File: config.mk
export PLATFORM = asap7
export DESIGN_NAME = box_plotter_flat
export DESIGN_NICKNAME = d
export VERILOG_FILES = /design/src/rtl/box_pkg.sv /design/src/rtl/box_plotter_if.sv /design/src/rtl/box_req_fifo.sv /design/src/rtl/box_plotter.sv /design/src/flat_wrapper.sv
export SDC_FILE = /design/constraint.sdc
export NUM_CORES = 1
export LEC_CHECK = 0
export ABC_AREA = 1
export BUFFER_PORTS_ARGS = -buffer_cell BUFx4_ASAP7_75t_R
export CAP_MARGIN = 30
export CORE_MARGIN = 3
export CORE_UTILIZATION = 55
export CORNER = TC
export DETAILED_ROUTE_END_ITERATION = 8
export MAX_ROUTING_LAYER = M5
export PLACE_DENSITY = 0.79
export RECOVER_POWER = 100
export SLEW_MARGIN = 20
export SYNTH_ARGS = -nofsm -noshare
export SYNTH_HDL_FRONTEND = slang
export SYNTH_SLANG_ARGS = --single-unit
File: constraint.sdc
# times in ps, capacitances in fF
create_clock -name clk -period 355 [get_ports clk]
set_input_delay 0 -clock clk [delete_from_list [all_inputs] [get_ports clk]]
set_output_delay 0 -clock clk [all_outputs]
set_load 3 [all_outputs]
File: src/rtl/box_pkg.sv
// Shared definitions for the box plotter: screen geometry, colours,
// FSM state encoding and the box request record.
package box_pkg;

    localparam int SCREEN_W  = 160;
    localparam int SCREEN_H  = 120;
    localparam int BOX_W_DEF = 3;
    localparam int BOX_H_DEF = 3;

    localparam logic [2:0] WHITE = 3'b111;
    localparam logic [2:0] BLACK = 3'b000;

    typedef enum logic {
        IDLE = 1'b0,
        DRAW = 1'b1
    } state_t;

    typedef struct packed {
        logic [7:0] x;
        logic [6:0] y;
        logic [2:0] colour;
    } box_req_t;

    // True when an unclipped pixel coordinate lies on the visible screen.
    function automatic logic on_screen(input logic [8:0] sx, input logic [7:0] sy,
                                       input int xmax, input int ymax);
        return (int'(sx) <= xmax) && (int'(sy) <= ymax);
    endfunction

endpackage

File: src/rtl/box_plotter_if.sv
// Box request channel between a box-colouring producer and the plotter.
//
// Handshake: a request is transferred on every rising clock edge where
// req_valid and req_ready are both high. While req_valid is high and
// req_ready is low the producer holds req_x/req_y/req_colour stable and
// keeps req_valid high; req_ready never depends combinationally on
// req_valid.
interface box_req_if;

    logic       req_valid;
    logic       req_ready;
    logic [7:0] req_x;
    logic [6:0] req_y;
    logic [2:0] req_colour;

    modport master (
        output req_valid,
        output req_x,
        output req_y,
        output req_colour,
        input  req_ready
    );

    modport slave (
        input  req_valid,
        input  req_x,
        input  req_y,
        input  req_colour,
        output req_ready
    );

endinterface

File: src/rtl/box_req_fifo.sv
// Small synchronous FIFO of box requests. Full and empty come straight
// from the occupancy register, so a pop in the same cycle never opens a
// combinational path back to the push side.
module box_req_fifo
    import box_pkg::*;
#(
    parameter int DEPTH = 4
) (
    input  logic     clk_i,
    input  logic     rst_ni,
    input  logic     push_i,
    input  box_req_t data_i,
    input  logic     pop_i,
    output box_req_t head_o,
    output logic     full_o,
    output logic     empty_o
);

    localparam int AW = $clog2(DEPTH);

    box_req_t        mem_q [DEPTH];
    logic [AW-1:0]   wr_ptr_q;
    logic [AW-1:0]   rd_ptr_q;
    logic [AW:0]     count_q;
    logic            do_push;
    logic            do_pop;

    assign full_o  = (count_q == (AW+1)'(DEPTH));
    assign empty_o = (count_q == '0);
    assign do_push = push_i && !full_o;
    assign do_pop  = pop_i && !empty_o;
    assign head_o  = mem_q[rd_ptr_q];

    // Storage array: written on accepted pushes only, contents need no reset.
    always_ff @(posedge clk_i) begin
        if (do_push) begin
            mem_q[wr_ptr_q] <= data_i;
        end
    end

    // Pointers and occupancy; pointers wrap naturally because DEPTH is a power of two.
    always_ff @(posedge clk_i or negedge rst_ni) begin
        if (!rst_ni) begin
            wr_ptr_q <= '0;
            rd_ptr_q <= '0;
            count_q  <= '0;
        end else begin
            if (do_push) begin
                wr_ptr_q <= wr_ptr_q + AW'(1);
            end
            if (do_pop) begin
                rd_ptr_q <= rd_ptr_q + AW'(1);
            end
            case ({do_push, do_pop})
                2'b10:   count_q <= count_q + (AW+1)'(1);
                2'b01:   count_q <= count_q - (AW+1)'(1);
                default: count_q <= count_q;
            endcase
        end
    end

endmodule

File: src/rtl/box_plotter.sv
// Expands queued (x, y, colour) box origins into a BOX_W x BOX_H run of
// single-pixel writes for the VGA adapter, row-major from the top-left.
// All adapter-facing outputs are registered and describe the slot being
// presented in the current cycle.
module box_plotter
    import box_pkg::*;
#(
    parameter int BOX_W      = BOX_W_DEF,
    parameter int BOX_H      = BOX_H_DEF,
    parameter int FIFO_DEPTH = 4,
    parameter int X_MAX      = SCREEN_W - 1,
    parameter int Y_MAX      = SCREEN_H - 1
) (
    input  logic        clk,
    input  logic        resetn,
    box_req_if.slave    req,
    output logic [7:0]  vga_x,
    output logic [6:0]  vga_y,
    output logic [2:0]  vga_colour,
    output logic        plot,
    output logic        busy,
    output logic        box_done,
    output state_t      state_dbg
);

    localparam logic [2:0] CX_LAST = 3'(BOX_W - 1);
    localparam logic [2:0] CY_LAST = 3'(BOX_H - 1);

    state_t     state_q, state_d;
    logic [2:0] cx_q, cx_d;
    logic [2:0] cy_q, cy_d;
    box_req_t   base_q, base_d;

    box_req_t   push_data;
    box_req_t   fifo_head;
    logic       fifo_full;
    logic       fifo_empty;
    logic       fifo_pop;
    logic       last_slot;

    logic [8:0] sum_x;
    logic [7:0] sum_y;

    logic [7:0] vga_x_q, vga_x_d;
    logic [6:0] vga_y_q, vga_y_d;
    logic [2:0] vga_col_q, vga_col_d;
    logic       plot_q, plot_d;
    logic       busy_q, busy_d;
    logic       done_q, done_d;

    assign push_data     = '{x: req.req_x, y: req.req_y, colour: req.req_colour};
    assign req.req_ready = !fifo_full;
    assign last_slot     = (cx_q == CX_LAST) && (cy_q == CY_LAST);

    box_req_fifo #(
        .DEPTH (FIFO_DEPTH)
    ) u_fifo (
        .clk_i   (clk),
        .rst_ni  (resetn),
        .push_i  (req.req_valid),
        .data_i  (push_data),
        .pop_i   (fifo_pop),
        .head_o  (fifo_head),
        .full_o  (fifo_full),
        .empty_o (fifo_empty)
    );

    // FSM state, slot counters and the latched box origin/colour.
    always_ff @(posedge clk or negedge resetn) begin
        if (!resetn) begin
            state_q <= IDLE;
            cx_q    <= '0;
            cy_q    <= '0;
            base_q  <= '0;
        end else begin
            state_q <= state_d;
            cx_q    <= cx_d;
            cy_q    <= cy_d;
            base_q  <= base_d;
        end
    end

    // Next state: pop a box when idle, walk its slots, chain straight into the next box.
    always_comb begin
        state_d  = state_q;
        cx_d     = cx_q;
        cy_d     = cy_q;
        base_d   = base_q;
        fifo_pop = 1'b0;
        case (state_q)
            IDLE: begin
                if (!fifo_empty) begin
                    fifo_pop = 1'b1;
                    base_d   = fifo_head;
                    cx_d     = '0;
                    cy_d     = '0;
                    state_d  = DRAW;
                end
            end
            DRAW: begin
                if (last_slot) begin
                    cx_d = '0;
                    cy_d = '0;
                    if (!fifo_empty) begin
                        fifo_pop = 1'b1;
                        base_d   = fifo_head;
                    end else begin
                        state_d = IDLE;
                    end
                end else if (cx_q == CX_LAST) begin
                    cx_d = '0;
                    cy_d = cy_q + 3'd1;
                end else begin
                    cx_d = cx_q + 3'd1;
                end
            end
            default: begin
                state_d = IDLE;
            end
        endcase
    end

    // Output values for the slot presented next cycle, clipped against the screen.
    always_comb begin
        sum_x     = {1'b0, base_d.x} + {6'b0, cx_d};
        sum_y     = {1'b0, base_d.y} + {5'b0, cy_d};
        vga_x_d   = sum_x[7:0];
        vga_y_d   = sum_y[6:0];
        vga_col_d = base_d.colour;
        plot_d    = (state_d == DRAW) && on_screen(sum_x, sum_y, X_MAX, Y_MAX);
        done_d    = (state_q == DRAW) && last_slot;
        busy_d    = !fifo_empty || (state_q == DRAW);
    end

    // Registered adapter outputs and status flags.
    always_ff @(posedge clk or negedge resetn) begin
        if (!resetn) begin
            vga_x_q   <= '0;
            vga_y_q   <= '0;
            vga_col_q <= '0;
            plot_q    <= 1'b0;
            busy_q    <= 1'b0;
            done_q    <= 1'b0;
        end else begin
            vga_x_q   <= vga_x_d;
            vga_y_q   <= vga_y_d;
            vga_col_q <= vga_col_d;
            plot_q    <= plot_d;
            busy_q    <= busy_d;
            done_q    <= done_d;
        end
    end

    assign vga_x      = vga_x_q;
    assign vga_y      = vga_y_q;
    assign vga_colour = vga_col_q;
    assign plot       = plot_q;
    assign busy       = busy_q;
    assign box_done   = done_q;
    assign state_dbg  = state_q;

endmodule

File: src/flat_wrapper.sv
// flat-port wrapper written by rule: the top's interface ports become plain ports
module box_plotter_flat import box_pkg::*;
#(
    parameter int BOX_W      = BOX_W_DEF,
    parameter int BOX_H      = BOX_H_DEF,
    parameter int FIFO_DEPTH = 4,
    parameter int X_MAX      = SCREEN_W - 1,
    parameter int Y_MAX      = SCREEN_H - 1
)
  (clk, resetn, vga_x, vga_y, vga_colour, plot, busy, box_done, state_dbg, req_req_valid, req_req_x, req_req_y, req_req_colour, req_req_ready);
  box_req_if req_i ();
  input  logic clk;
  input  logic resetn;
  output logic [7:0] vga_x;
  output logic [6:0] vga_y;
  output logic [2:0] vga_colour;
  output logic plot;
  output logic busy;
  output logic box_done;
  output state_t state_dbg;
  input wire logic [$bits(req_i.req_valid)-1:0] req_req_valid;
  input wire logic [$bits(req_i.req_x)-1:0] req_req_x;
  input wire logic [$bits(req_i.req_y)-1:0] req_req_y;
  input wire logic [$bits(req_i.req_colour)-1:0] req_req_colour;
  output wire logic [$bits(req_i.req_ready)-1:0] req_req_ready;
  assign req_i.req_valid = req_req_valid;
  assign req_i.req_x = req_req_x;
  assign req_i.req_y = req_req_y;
  assign req_i.req_colour = req_req_colour;
  assign req_req_ready = req_i.req_ready;
  box_plotter #(.BOX_W(BOX_W), .BOX_H(BOX_H), .FIFO_DEPTH(FIFO_DEPTH), .X_MAX(X_MAX), .Y_MAX(Y_MAX)) u_core (.clk(clk), .resetn(resetn), .req(req_i), .vga_x(vga_x), .vga_y(vga_y), .vga_colour(vga_colour), .plot(plot), .busy(busy), .box_done(box_done), .state_dbg(state_dbg));
endmodule
==> results.toml, run 1 <==
[yosys]
synth.area.top_cells = "DFFHQNx1, DFFASRHQNx1, AO21x1"
ys_seq_elements = 122
synth_comb_area_leader = "compound AO/OA/AOI/OAI gates"
synthTopCellsByCount = "AO21x1, NAND2x1, NOR2x1, DFFHQNx1, INVx1"
synth_compound_gate_area_share = 0.222
synth_xor_xnor_area_share = 0.0346
synthArstFlopShare = 0.410
synth_ff_type = "DFFHQNx1"
ys_types = 29
synth_top_cell_by_area = "DFFHQNx1"
syn_area_sq_um = 88.1
seq_area_frac_synth = 0.453
syn_inst = 646
ys.warnings.count = 1
synthAdderAreaFrac = 0.00463
syn_avg_cell_area_sq_um = 0.136
netlist.area_leader.share = 0.238
yosysMostFrequentCell = "AO21x1"
synth-simple-area-share = 0.216

[timing]
fmax_mhz = 2790
rsz0062_at_grt = "true"
maxSlewHeadroom = 0.302
tightest_slew_ps = 224
skew_ps = 5.40
finalCriticalPeriod_ps = 358
layout_setup_ws_ps = -3.48
finalSetupViolCount = 2
hold_viol = 0
finalCritPeriodShare = 1.01
maxSlewViolCount = 0

[setup_path]
endpoint_kind = "flop"
critPathKind = "reg2reg"
cp_common_cell = "NOR2x2"
cp.arrival_ps = 420
required_ps = 416
startpoint_type = "flop"
slowest_stage = "DFFASRHQNx1"
cpLargestDelayFamily = "simple AND/OR/NAND/NOR gates"
critPathBufInv = 1
path_cells = "NAND2x2 -> NOR2x2 -> AOI21x1 -> NOR2x2 -> BUFx3 -> NAND2x1 -> OAI21x1 -> NAND2x1 -> NOR2x2 -> AO21x1 -> AND2x4 -> AOI21x1"
slowest_delay_ps = 80
crit_fanout = 8

[clock_tree]
clk_latency_ps = 83
cts_tree = "built"
cts_inserted_buffers = 17
cts_sinks = 122
cts.path.max_buffers = 2
htreeDepth = 4
clockRootBuffer = "BUFx4"
clk_pin_slew_ps = 14

[run_status]
outcome = "finished with violations"
violations = "negative setup slack"

[final_layout]
nFillCells = 687
layout-drive-gt1-share = 0.366
num_antenna_cells = 0
area_delta_synth_final_pct = 30.0
layout.nets = 900
final_cells = 980

[global_route]
grt_max_degree = 51
grt_pass1_vias = 5951
grt_pass1_wl_mm = 2.83
globalRoute.totalOverflow = 0
grt_usage = 0.0802

[route]
wl_mm = 1.72
vias = 6188
drtIter0Drc = 148
dr.pass1.iters = 4
ant_nets = 0
vias_per_cell = 6.31
drc = 0
wl_per_cell_um = 1.76

[placement]
pre_cts_ws_ps = -22.0
dpl.hpwl_mm = 1.18
io_buffers = 43
dp.cells = 843
gp_congestion = 0.601

[floorplanning]
io-pin-count = 44
core_area_sq_um = 153
die_w_um = 18.7
die_y_um = 18.7
dieArea_sq_um = 348
start_util = 0.576
row_count = 45

[power_and_ir_drop]
ir_drop_v = 0.00658
powerDensity_nw_per_um2 = 25000
power_leakage_nw = 92.3

[min_path]
hold_class = "in2reg"

[run]
drv_cap = 0
==> final cells by class <==
class / instances / area (sq um) / area share
timing repair buffer: 199 / 17.5 / 0.152
inverter: 74 / 3.35 / 0.0293
tap: 90 / 2.62 / 0.0229
clock buffer: 31 / 6.01 / 0.0524
tie: 50 / 2.19 / 0.0191
multi-input combinational: 413 / 42.9 / 0.375
clock inverter: 1 / 0.0729 / 0.000636
sequential: 122 / 39.9 / 0.349
==> placed cells by master, fill, tap and decap left out, types with 44 or more instances in the layout <==
cell type	count
DFFHQNx1	72
NAND2x1	70
AO21x1	89
NOR2x1	70
BUFx4	44
DFFASRHQNx1	50
BUFx3	52
INVx1	68
BUFx2	95
TIEHIx1	50
==> worst paths after layout <==
kind                                                   start                                   end  slack [ps]  depth (start not counted)
max in group asynchronous                             resetn          u_core.base_q[1]$_DFFE_PN0P_         288                          4
worst min-delay path                            req_req_x[3]  u_core.u_fifo.mem_q[0][13]$_DFFE_PP_           4                          5
min in group asynchronous                             resetn             u_core.vga_x[1]$_DFF_PN0_          14                          4
worst max-delay path                u_core.cx_q[0]$_DFF_PN0_                 u_core.plot$_DFF_PN0_          -3                         12
worst min register to register  u_core.base_q[2]$_DFFE_PN0P_          u_core.base_q[2]$_DFFE_PN0P_          58                          1
worst max register to register      u_core.cx_q[0]$_DFF_PN0_                 u_core.plot$_DFF_PN0_          -3                         12
==> per-stage QoR <==
step	util	instance area, sq um	power, W	hold WS [ps]	setup TNS [ps]
after floorplan	-	90.7	0.00198	-21.2	-56.6
after global placement	0.654	100	0.00223	29.1	-14.4
after detailed placement	0.654	100	0.00225	27.6	-34.6
after CTS	0.745	114	0.00284	0.117	0
after global routing	0.750	115	0.00295	0.393	-50.6
final	0.750	115	0.00286	3.87	-3.93
==> report_power, final <==
part | leakage, nW | internal, W | total, W | switching, W
Clock | 8.93 | 0.000346 | 0.000508 | 0.000162
Sequential | 25.6 | 0.000763 | 0.000897 | 0.000134
Combinational | 57.8 | 0.000721 | 0.00146 | 0.000734
==> sequential cells by signal, indices dropped and copies added, names as in the netlist <==
signal / flops
u_core.u_fifo.mem_q: 72
u_core.cx_q: 3
u_core.cy_q: 3
u_core.base_q: 18
u_core.plot: 1
u_core.busy: 1
u_core.state_dbg: 1
u_core.u_fifo.rd_ptr_q: 2
u_core.vga_y: 7
u_core.box_done: 1
u_core.vga_x: 8
u_core.u_fifo.wr_ptr_q: 2
u_core.u_fifo.count_q: 3
==> kinds of logic after synthesis <==
| logic type | after synthesis |
|---|---|
| AOI/OAI and AO/OA | 193 |
| other | 1 |
| adders and majority gates | 2 |
| xor gates and xnor gates | 19 |
| buffers and inverters | 110 |
| and+or+nand+nor | 199 |
| DFF | 122 |
==> worst reg2reg max path: stages, from the launching register on <==
cell and delay (ps):
DFFASRHQNx1 80, NAND2x2 27, NOR2x2 14, AOI21x1 28, NOR2x2 35, BUFx3 30, NAND2x1 12, OAI21x1 19
NAND2x1 22, NOR2x2 15, AO21x1 24, AND2x4 20, AOI21x1 11
==> per-layer routing <==
| metal | wire length, um | track usage | vias to the layer above |
|---|---|---|---|
| M1 | - | - | 2470 |
| M2 | 640 | 0.131 | 3377 |
| M3 | 894 | 0.129 | 296 |
| M4 | 135 | 0.0199 | 45 |
| M5 | 50 | 0.0179 | 0 |
| M6 | 0 | - | 0 |
| M7 | 0 | - | - |
==> what timing repair did <==
item / 4_1_cts / 5_1_grt
hold endpoints to repair: 124 / 2
hold buffers: 83 / 2
setup buffers: 17 / 4
pin swaps: 8 / 14
resized for setup: 6 / 8
endpoints found under the setup margin: 6 / 31
Power figures use the tool's default switching activity.
==> run 2, diff against run 1 <==
Settings changed: ABC_CLOCK_PERIOD_IN_PS set to 355, CELL_PAD_IN_SITES_DETAIL_PLACEMENT set to 0, CELL_PAD_IN_SITES_GLOBAL_PLACEMENT set to 1, CORE_UTILIZATION 55 to 44, PLACE_DENSITY 0.79 to 0.78.
==> results.toml, run 2 (same netlist as run 1, synthesis figures left out) <==
[timing]
maxSlewHeadroom = 0.282
maxSlewViolCount = 0
holdWs_ps = 3.53
rsz0062_at_grt = "true"
finalCriticalPeriod_ps = 357
finalCritPeriodShare = 1.00
layout_setup_ws_ps = -1.58
hold_viol = 0
finalSetupViolCount = 4
tightest_slew_ps = 230
skew_ps = 5.00
fmax_mhz = 2800

[final_layout]
top_register = "u_core.u_fifo.mem_q"
area_delta_synth_final_pct = 30.7
nFillCells = 1018
final_cells = 1001
layout-drive-gt1-share = 0.372
seqCellArea_sq_um = 39.9
multi_input_area_sq_um = 42.7
post-route-util = 0.593
final_common_cell = "BUFx2"
final_cell_mix = "BUFx2, AO21x1, NOR2x1"
num_antenna_cells = 0
largest_register_ffs = 72
layout.nets = 910

[clock_tree]
clk_latency_ps = 83
clockRootBuffer = "BUFx4"
htreeDepth = 4
cts_sinks = 122
cts.path.max_buffers = 2
cts_inserted_buffers = 17
clk_pin_slew_ps = 14
cts_tree = "built"

[min_path]
hold_class = "in2reg"
min_path_cells = 5
holdCritStartpoint = "req_req_x[1]"
whs_endpoint = "u_core.u_fifo.mem_q[0][11]$_DFFE_PP_"

[setup_path]
endpoint_kind = "flop"
r2r_slack_ps = -2
critPathKind = "reg2reg"
slowest_delay_ps = 76
startpoint_type = "flop"
r2r-start = "u_core.cx_q[2]$_DFF_PN0_"
slowest_stage = "DFFASRHQNx1"
cp.arrival_ps = 418
cp.depth = 11
cpLargestDelayFamily = "simple AND/OR/NAND/NOR gates"
r2r_end = "u_core.plot$_DFF_PN0_"
cp_common_cell = "AOI21x1"
crit_fanout = 5
critPathBufInv = 1
worstRegToRegCells = 11
path_cells = "NAND2x2 -> NOR2x2 -> AOI21x1 -> NOR2x2 -> NAND2x1 -> AOI21x1 -> INVx2 -> OAI21x1 -> AO21x1 -> AND2x4 -> AOI21x1"
required_ps = 417

[route]
wl_per_cell_um = 1.73
vias = 6052
drc = 0
wl_m4_um = 107
wl_m3_um = 867
vias_per_cell = 6.05
dr.pass1.iters = 3
drtIter0Drc = 134
wl_mm = 1.73
ant_nets = 0
wl_m2_um = 697

[global_route]
grt_max_degree = 51
grt_usage = 0.0678
grt_pass1_vias = 5832
grt_pass1_wl_mm = 2.82
globalRoute.totalOverflow = 0

[floorplanning]
start_util = 0.454
dieArea_sq_um = 406
die_y_um = 20.2
row_count = 51
core_area_sq_um = 194
die_w_um = 20.2
io-pin-count = 44

[placement]
dp.cells = 857
io_buffers = 43
dpl.hpwl_mm = 1.19
gp_congestion = 0.583

[power_and_ir_drop]
power_leakage_nw = 92.4
powerDensity_nw_per_um2 = 24700
ir_drop_v = 0.00698

[run]
drv_cap = 0

[run_status]
violations = "negative setup slack"
outcome = "finished with violations"
## run 2: cell type report
class	count	area share
Timing Repair Buffer	208	0.157
Tap cell	102	0.0258
Clock buffer	24	0.0451
Inverter	74	0.0295
Tie cell	50	0.0190
Clock inverter	7	0.00507
Sequential cell	122	0.347
Multi-Input combinational cell	414	0.371
## run 2: report_power, final
group,total [W],switching [W],internal [W]
Clock,0.000488,0.000174,0.000314
Combinational,0.00147,0.000732,0.000735
Sequential,0.000894,0.000131,0.000763
Total,0.00285,0.00104,0.00181
## run 2: worst max-delay path by stage
stage / from / end / slack (ps)
2_1_floorplan: u_core.cx_q[1]$_DFF_PN0_ / u_core.plot$_DFF_PN0_ / -30
3_3_place_gp: u_core.cx_q[2]$_DFF_PN0_ / u_core.plot$_DFF_PN0_ / -10
3_5_place_dp: u_core.cx_q[2]$_DFF_PN0_ / u_core.plot$_DFF_PN0_ / -15
4_1_cts: u_core.cx_q[0]$_DFF_PN0_ / u_core.plot$_DFF_PN0_ / 1
5_1_grt: u_core.cx_q[2]$_DFF_PN0_ / u_core.plot$_DFF_PN0_ / -13
6_report: u_core.cx_q[2]$_DFF_PN0_ / u_core.plot$_DFF_PN0_ / -2
## run 2: what timing repair did
action	4_1_cts	5_1_grt
endpoints found under the setup margin	4	27
gates cloned	1	1
pin swaps	11	15
hold buffers	85	3
endpoints found under the hold margin	124	7
setup buffers	14	9
resized for setup	9	4
## run 2: worst register-to-register path: cells and delay by family, from the launching register on
family | cells | stage delay, ps
and+or+nand+nor | 5 | 126
DFF | 1 | 76
AOI/OAI and AO/OA | 5 | 120
buffers and inverters | 1 | 15
## run 2: per-stage QoR
stage / cell area (sq um) / setup TNS (ps) / worst slack, ps / total power (W)
after global placement: 101 / -9.79 / -9.79 / 0.00224
after CTS: 114 / 0 / 1.02 / 0.00284
after detailed placement: 101 / -16.1 / -14.7 / 0.00225
final: 115 / -2.55 / -1.58 / 0.00285
after floorplan: 90.7 / -56.6 / -30.4 / 0.00198
after global routing: 115 / -179 / -13.0 / 0.00295
## run 2: layer usage
metal / part of all wire / track usage / vias up
M6: 0 / - / 0
M4: 0.062 / 0.0163 / 44
M1: - / - / 2490
M7: 0 / - / -
M3: 0.50 / 0.104 / 202
M2: 0.40 / 0.116 / 3316
M5: 0.033 / 0.0167 / 0
==> run 3, diff against run 2 <==
Settings changed: ABC_CLOCK_PERIOD_IN_PS 355 to 340, CORE_UTILIZATION 44 to 49, PLACE_DENSITY 0.78 to 0.82.
Clock period 355 ps to 340 ps, I/O delays scaled along.
==> results.toml, run 3 (same netlist as run 1, synthesis figures left out) <==
[route]
wl_mm = 1.73
vias = 6090
wl_m3_um = 883
wl_per_cell_um = 1.71
wl_m4_um = 123
dr.pass1.iters = 4
drc = 0
wl_m2_um = 679
ant_nets = 0
drtIter0Drc = 68
top_layer = "M5"
vias_per_cell = 6.01

[timing]
fmax_mhz = 2770
tightest_slew_ps = 235
finalCriticalPeriod_ps = 361
finalCritPeriodShare = 1.06
layout_setup_ws_ps = -20.6
finalSetupViolCount = 10
rsz0062_at_grt = "true"
skew_ps = 6.93
maxSlewViolCount = 0
maxSlewHeadroom = 0.265
hold_viol = 0
final.setup.tns_ps = -143

[power_and_ir_drop]
powerDensity_nw_per_um2 = 25600
p_total_w = 0.00300
power_leakage_nw = 97.3
ir_drop_v = 0.00738

[min_path]
min_path_cells = 5
holdCritStartpoint = "req_req_x[0]"
hold_class = "in2reg"
whs_endpoint = "u_core.u_fifo.mem_q[0][10]$_DFFE_PP_"

[setup_path]
path_cells = "NAND2x2 -> NOR2x2 -> AOI21x1 -> NOR2x2 -> BUFx6f -> NOR2x2 -> NOR2x2 -> NAND2x2 -> OAI21x1 -> AND2x2 -> XOR2x2"
cp.arrival_ps = 421
crit_fanout = 8
cpLargestDelayFamily = "simple AND/OR/NAND/NOR gates"
startpoint_type = "flop"
cp_common_cell = "NOR2x2"
slowest_delay_ps = 80
required_ps = 401
r2r_end = "u_core.vga_y[5]$_DFF_PN0_"
r2r_slack_ps = -21
endpoint_kind = "flop"
r2r-start = "u_core.cx_q[2]$_DFF_PN0_"
slowest_stage = "DFFASRHQNx1"
worstRegToRegCells = 11
critPathBufInv = 1
critPathKind = "reg2reg"

[clock_tree]
clk_latency_ps = 83
cts_inserted_buffers = 17
cts.path.max_buffers = 2
clockRootBuffer = "BUFx4"
htreeDepth = 4
clk_pin_slew_ps = 14
cts_sinks = 122
cts_tree = "built"

[placement]
io_buffers = 43
dp.cells = 879
gp_congestion = 0.614
dpl.hpwl_mm = 1.23

[floorplanning]
start_util = 0.510
die_w_um = 19.4
dieArea_sq_um = 377
row_count = 48
core_area_sq_um = 173
io-pin-count = 44
die_y_um = 19.4

[run_status]
outcome = "finished with violations"
violations = "negative setup slack"

[global_route]
grt_pass1_wl_mm = 2.87
grt_usage = 0.0735
globalRoute.totalOverflow = 0
grt_max_degree = 51
grt_pass1_vias = 5974

[final_layout]
final_cell_mix = "AO21x1, BUFx3, BUFx2"
top_register = "u_core.u_fifo.mem_q"
final_common_cell = "AO21x1"
post-route-util = 0.678
final_cells = 1014
largest_register_ffs = 72
layout-drive-gt1-share = 0.390
area_delta_synth_final_pct = 33.0
num_antenna_cells = 0
layout.nets = 928

[run]
drv_cap = 0
==> run 3: worst register-to-register path: stages (launching register included) <==
cell         delay (ps)
DFFASRHQNx1          80
NAND2x2              25
NOR2x2               15
AOI21x1              29
NOR2x2               33
BUFx6f               27
NOR2x2               14
NOR2x2               15
NAND2x2              15
OAI21x1              23
AND2x2               30
XOR2x2               33
==> run 3: layout make-up <==
| type | count | area (sq um) |
|---|---|---|
| fillers | 930 | 55.7 |
| repair buffers | 227 | 20.4 |
| flip-flops and latches | 122 | 39.9 |
| tie cells | 50 | 2.19 |
| well taps | 96 | 2.80 |
| clock inverters | 3 | 0.248 |
| clock buffers | 29 | 5.18 |
| inverters | 74 | 3.35 |
| multi-input cells | 413 | 43.1 |
==> run 3: routing by layer <==
layer / up-vias / GRT usage
M1: 2526 / -
M2: 3304 / 0.123
M3: 222 / 0.116
M4: 38 / 0.0185
M5: 0 / 0.0156
M6: 0 / -
M7: - / -
==> run 3: repair_timing <==
item,in CTS,in global routing
endpoints found under the hold margin,124,2
gates resized for setup,20,10
hold buffers,78,2
pin swaps,14,9
setup endpoints to repair,11,24
setup buffers,13,11
==> run 3: metrics by stage <==
| stage | setup WS [ps] | hold WS (ps) | cell area (sq um) |
|---|---|---|---|
| floorplan | -44.5 | -21.2 | 90.8 |
| global route | -33.3 | 0.0997 | 117 |
| CTS | -17.3 | 0.129 | 116 |
| detailed placement | -27.0 | 27.4 | 103 |
| global placement | -17.2 | 28.4 | 103 |
| finish | -20.6 | 3.40 | 117 |
==> run 3: worst max-delay path by stage <==
stage                                         from                         to  slack (ps)  depth (start not counted)
after floorplan           u_core.cx_q[1]$_DFF_PN0_      u_core.plot$_DFF_PN0_         -44                         13
after global placement    u_core.cx_q[2]$_DFF_PN0_      u_core.plot$_DFF_PN0_         -17                         12
after detailed placement  u_core.cx_q[2]$_DFF_PN0_      u_core.plot$_DFF_PN0_         -27                         12
after CTS                 u_core.cx_q[2]$_DFF_PN0_      u_core.plot$_DFF_PN0_         -17                         12
after global routing      u_core.cx_q[2]$_DFF_PN0_      u_core.plot$_DFF_PN0_         -33                         12
final                     u_core.cx_q[2]$_DFF_PN0_  u_core.vga_y[5]$_DFF_PN0_         -21                         11
==> run 3: report_power, final <==
| group | switching, W | total [W] | internal (W) | leakage [nW] |
|---|---|---|---|---|
| clock | 0.000169 | 0.000478 | 0.000308 | 7.78 |
| sequential | 0.000141 | 0.000938 | 0.000797 | 25.6 |
| combinational | 0.000778 | 0.00158 | 0.000805 | 63.9 |
| total | 0.00109 | 0.00300 | 0.00191 | 97.3 |
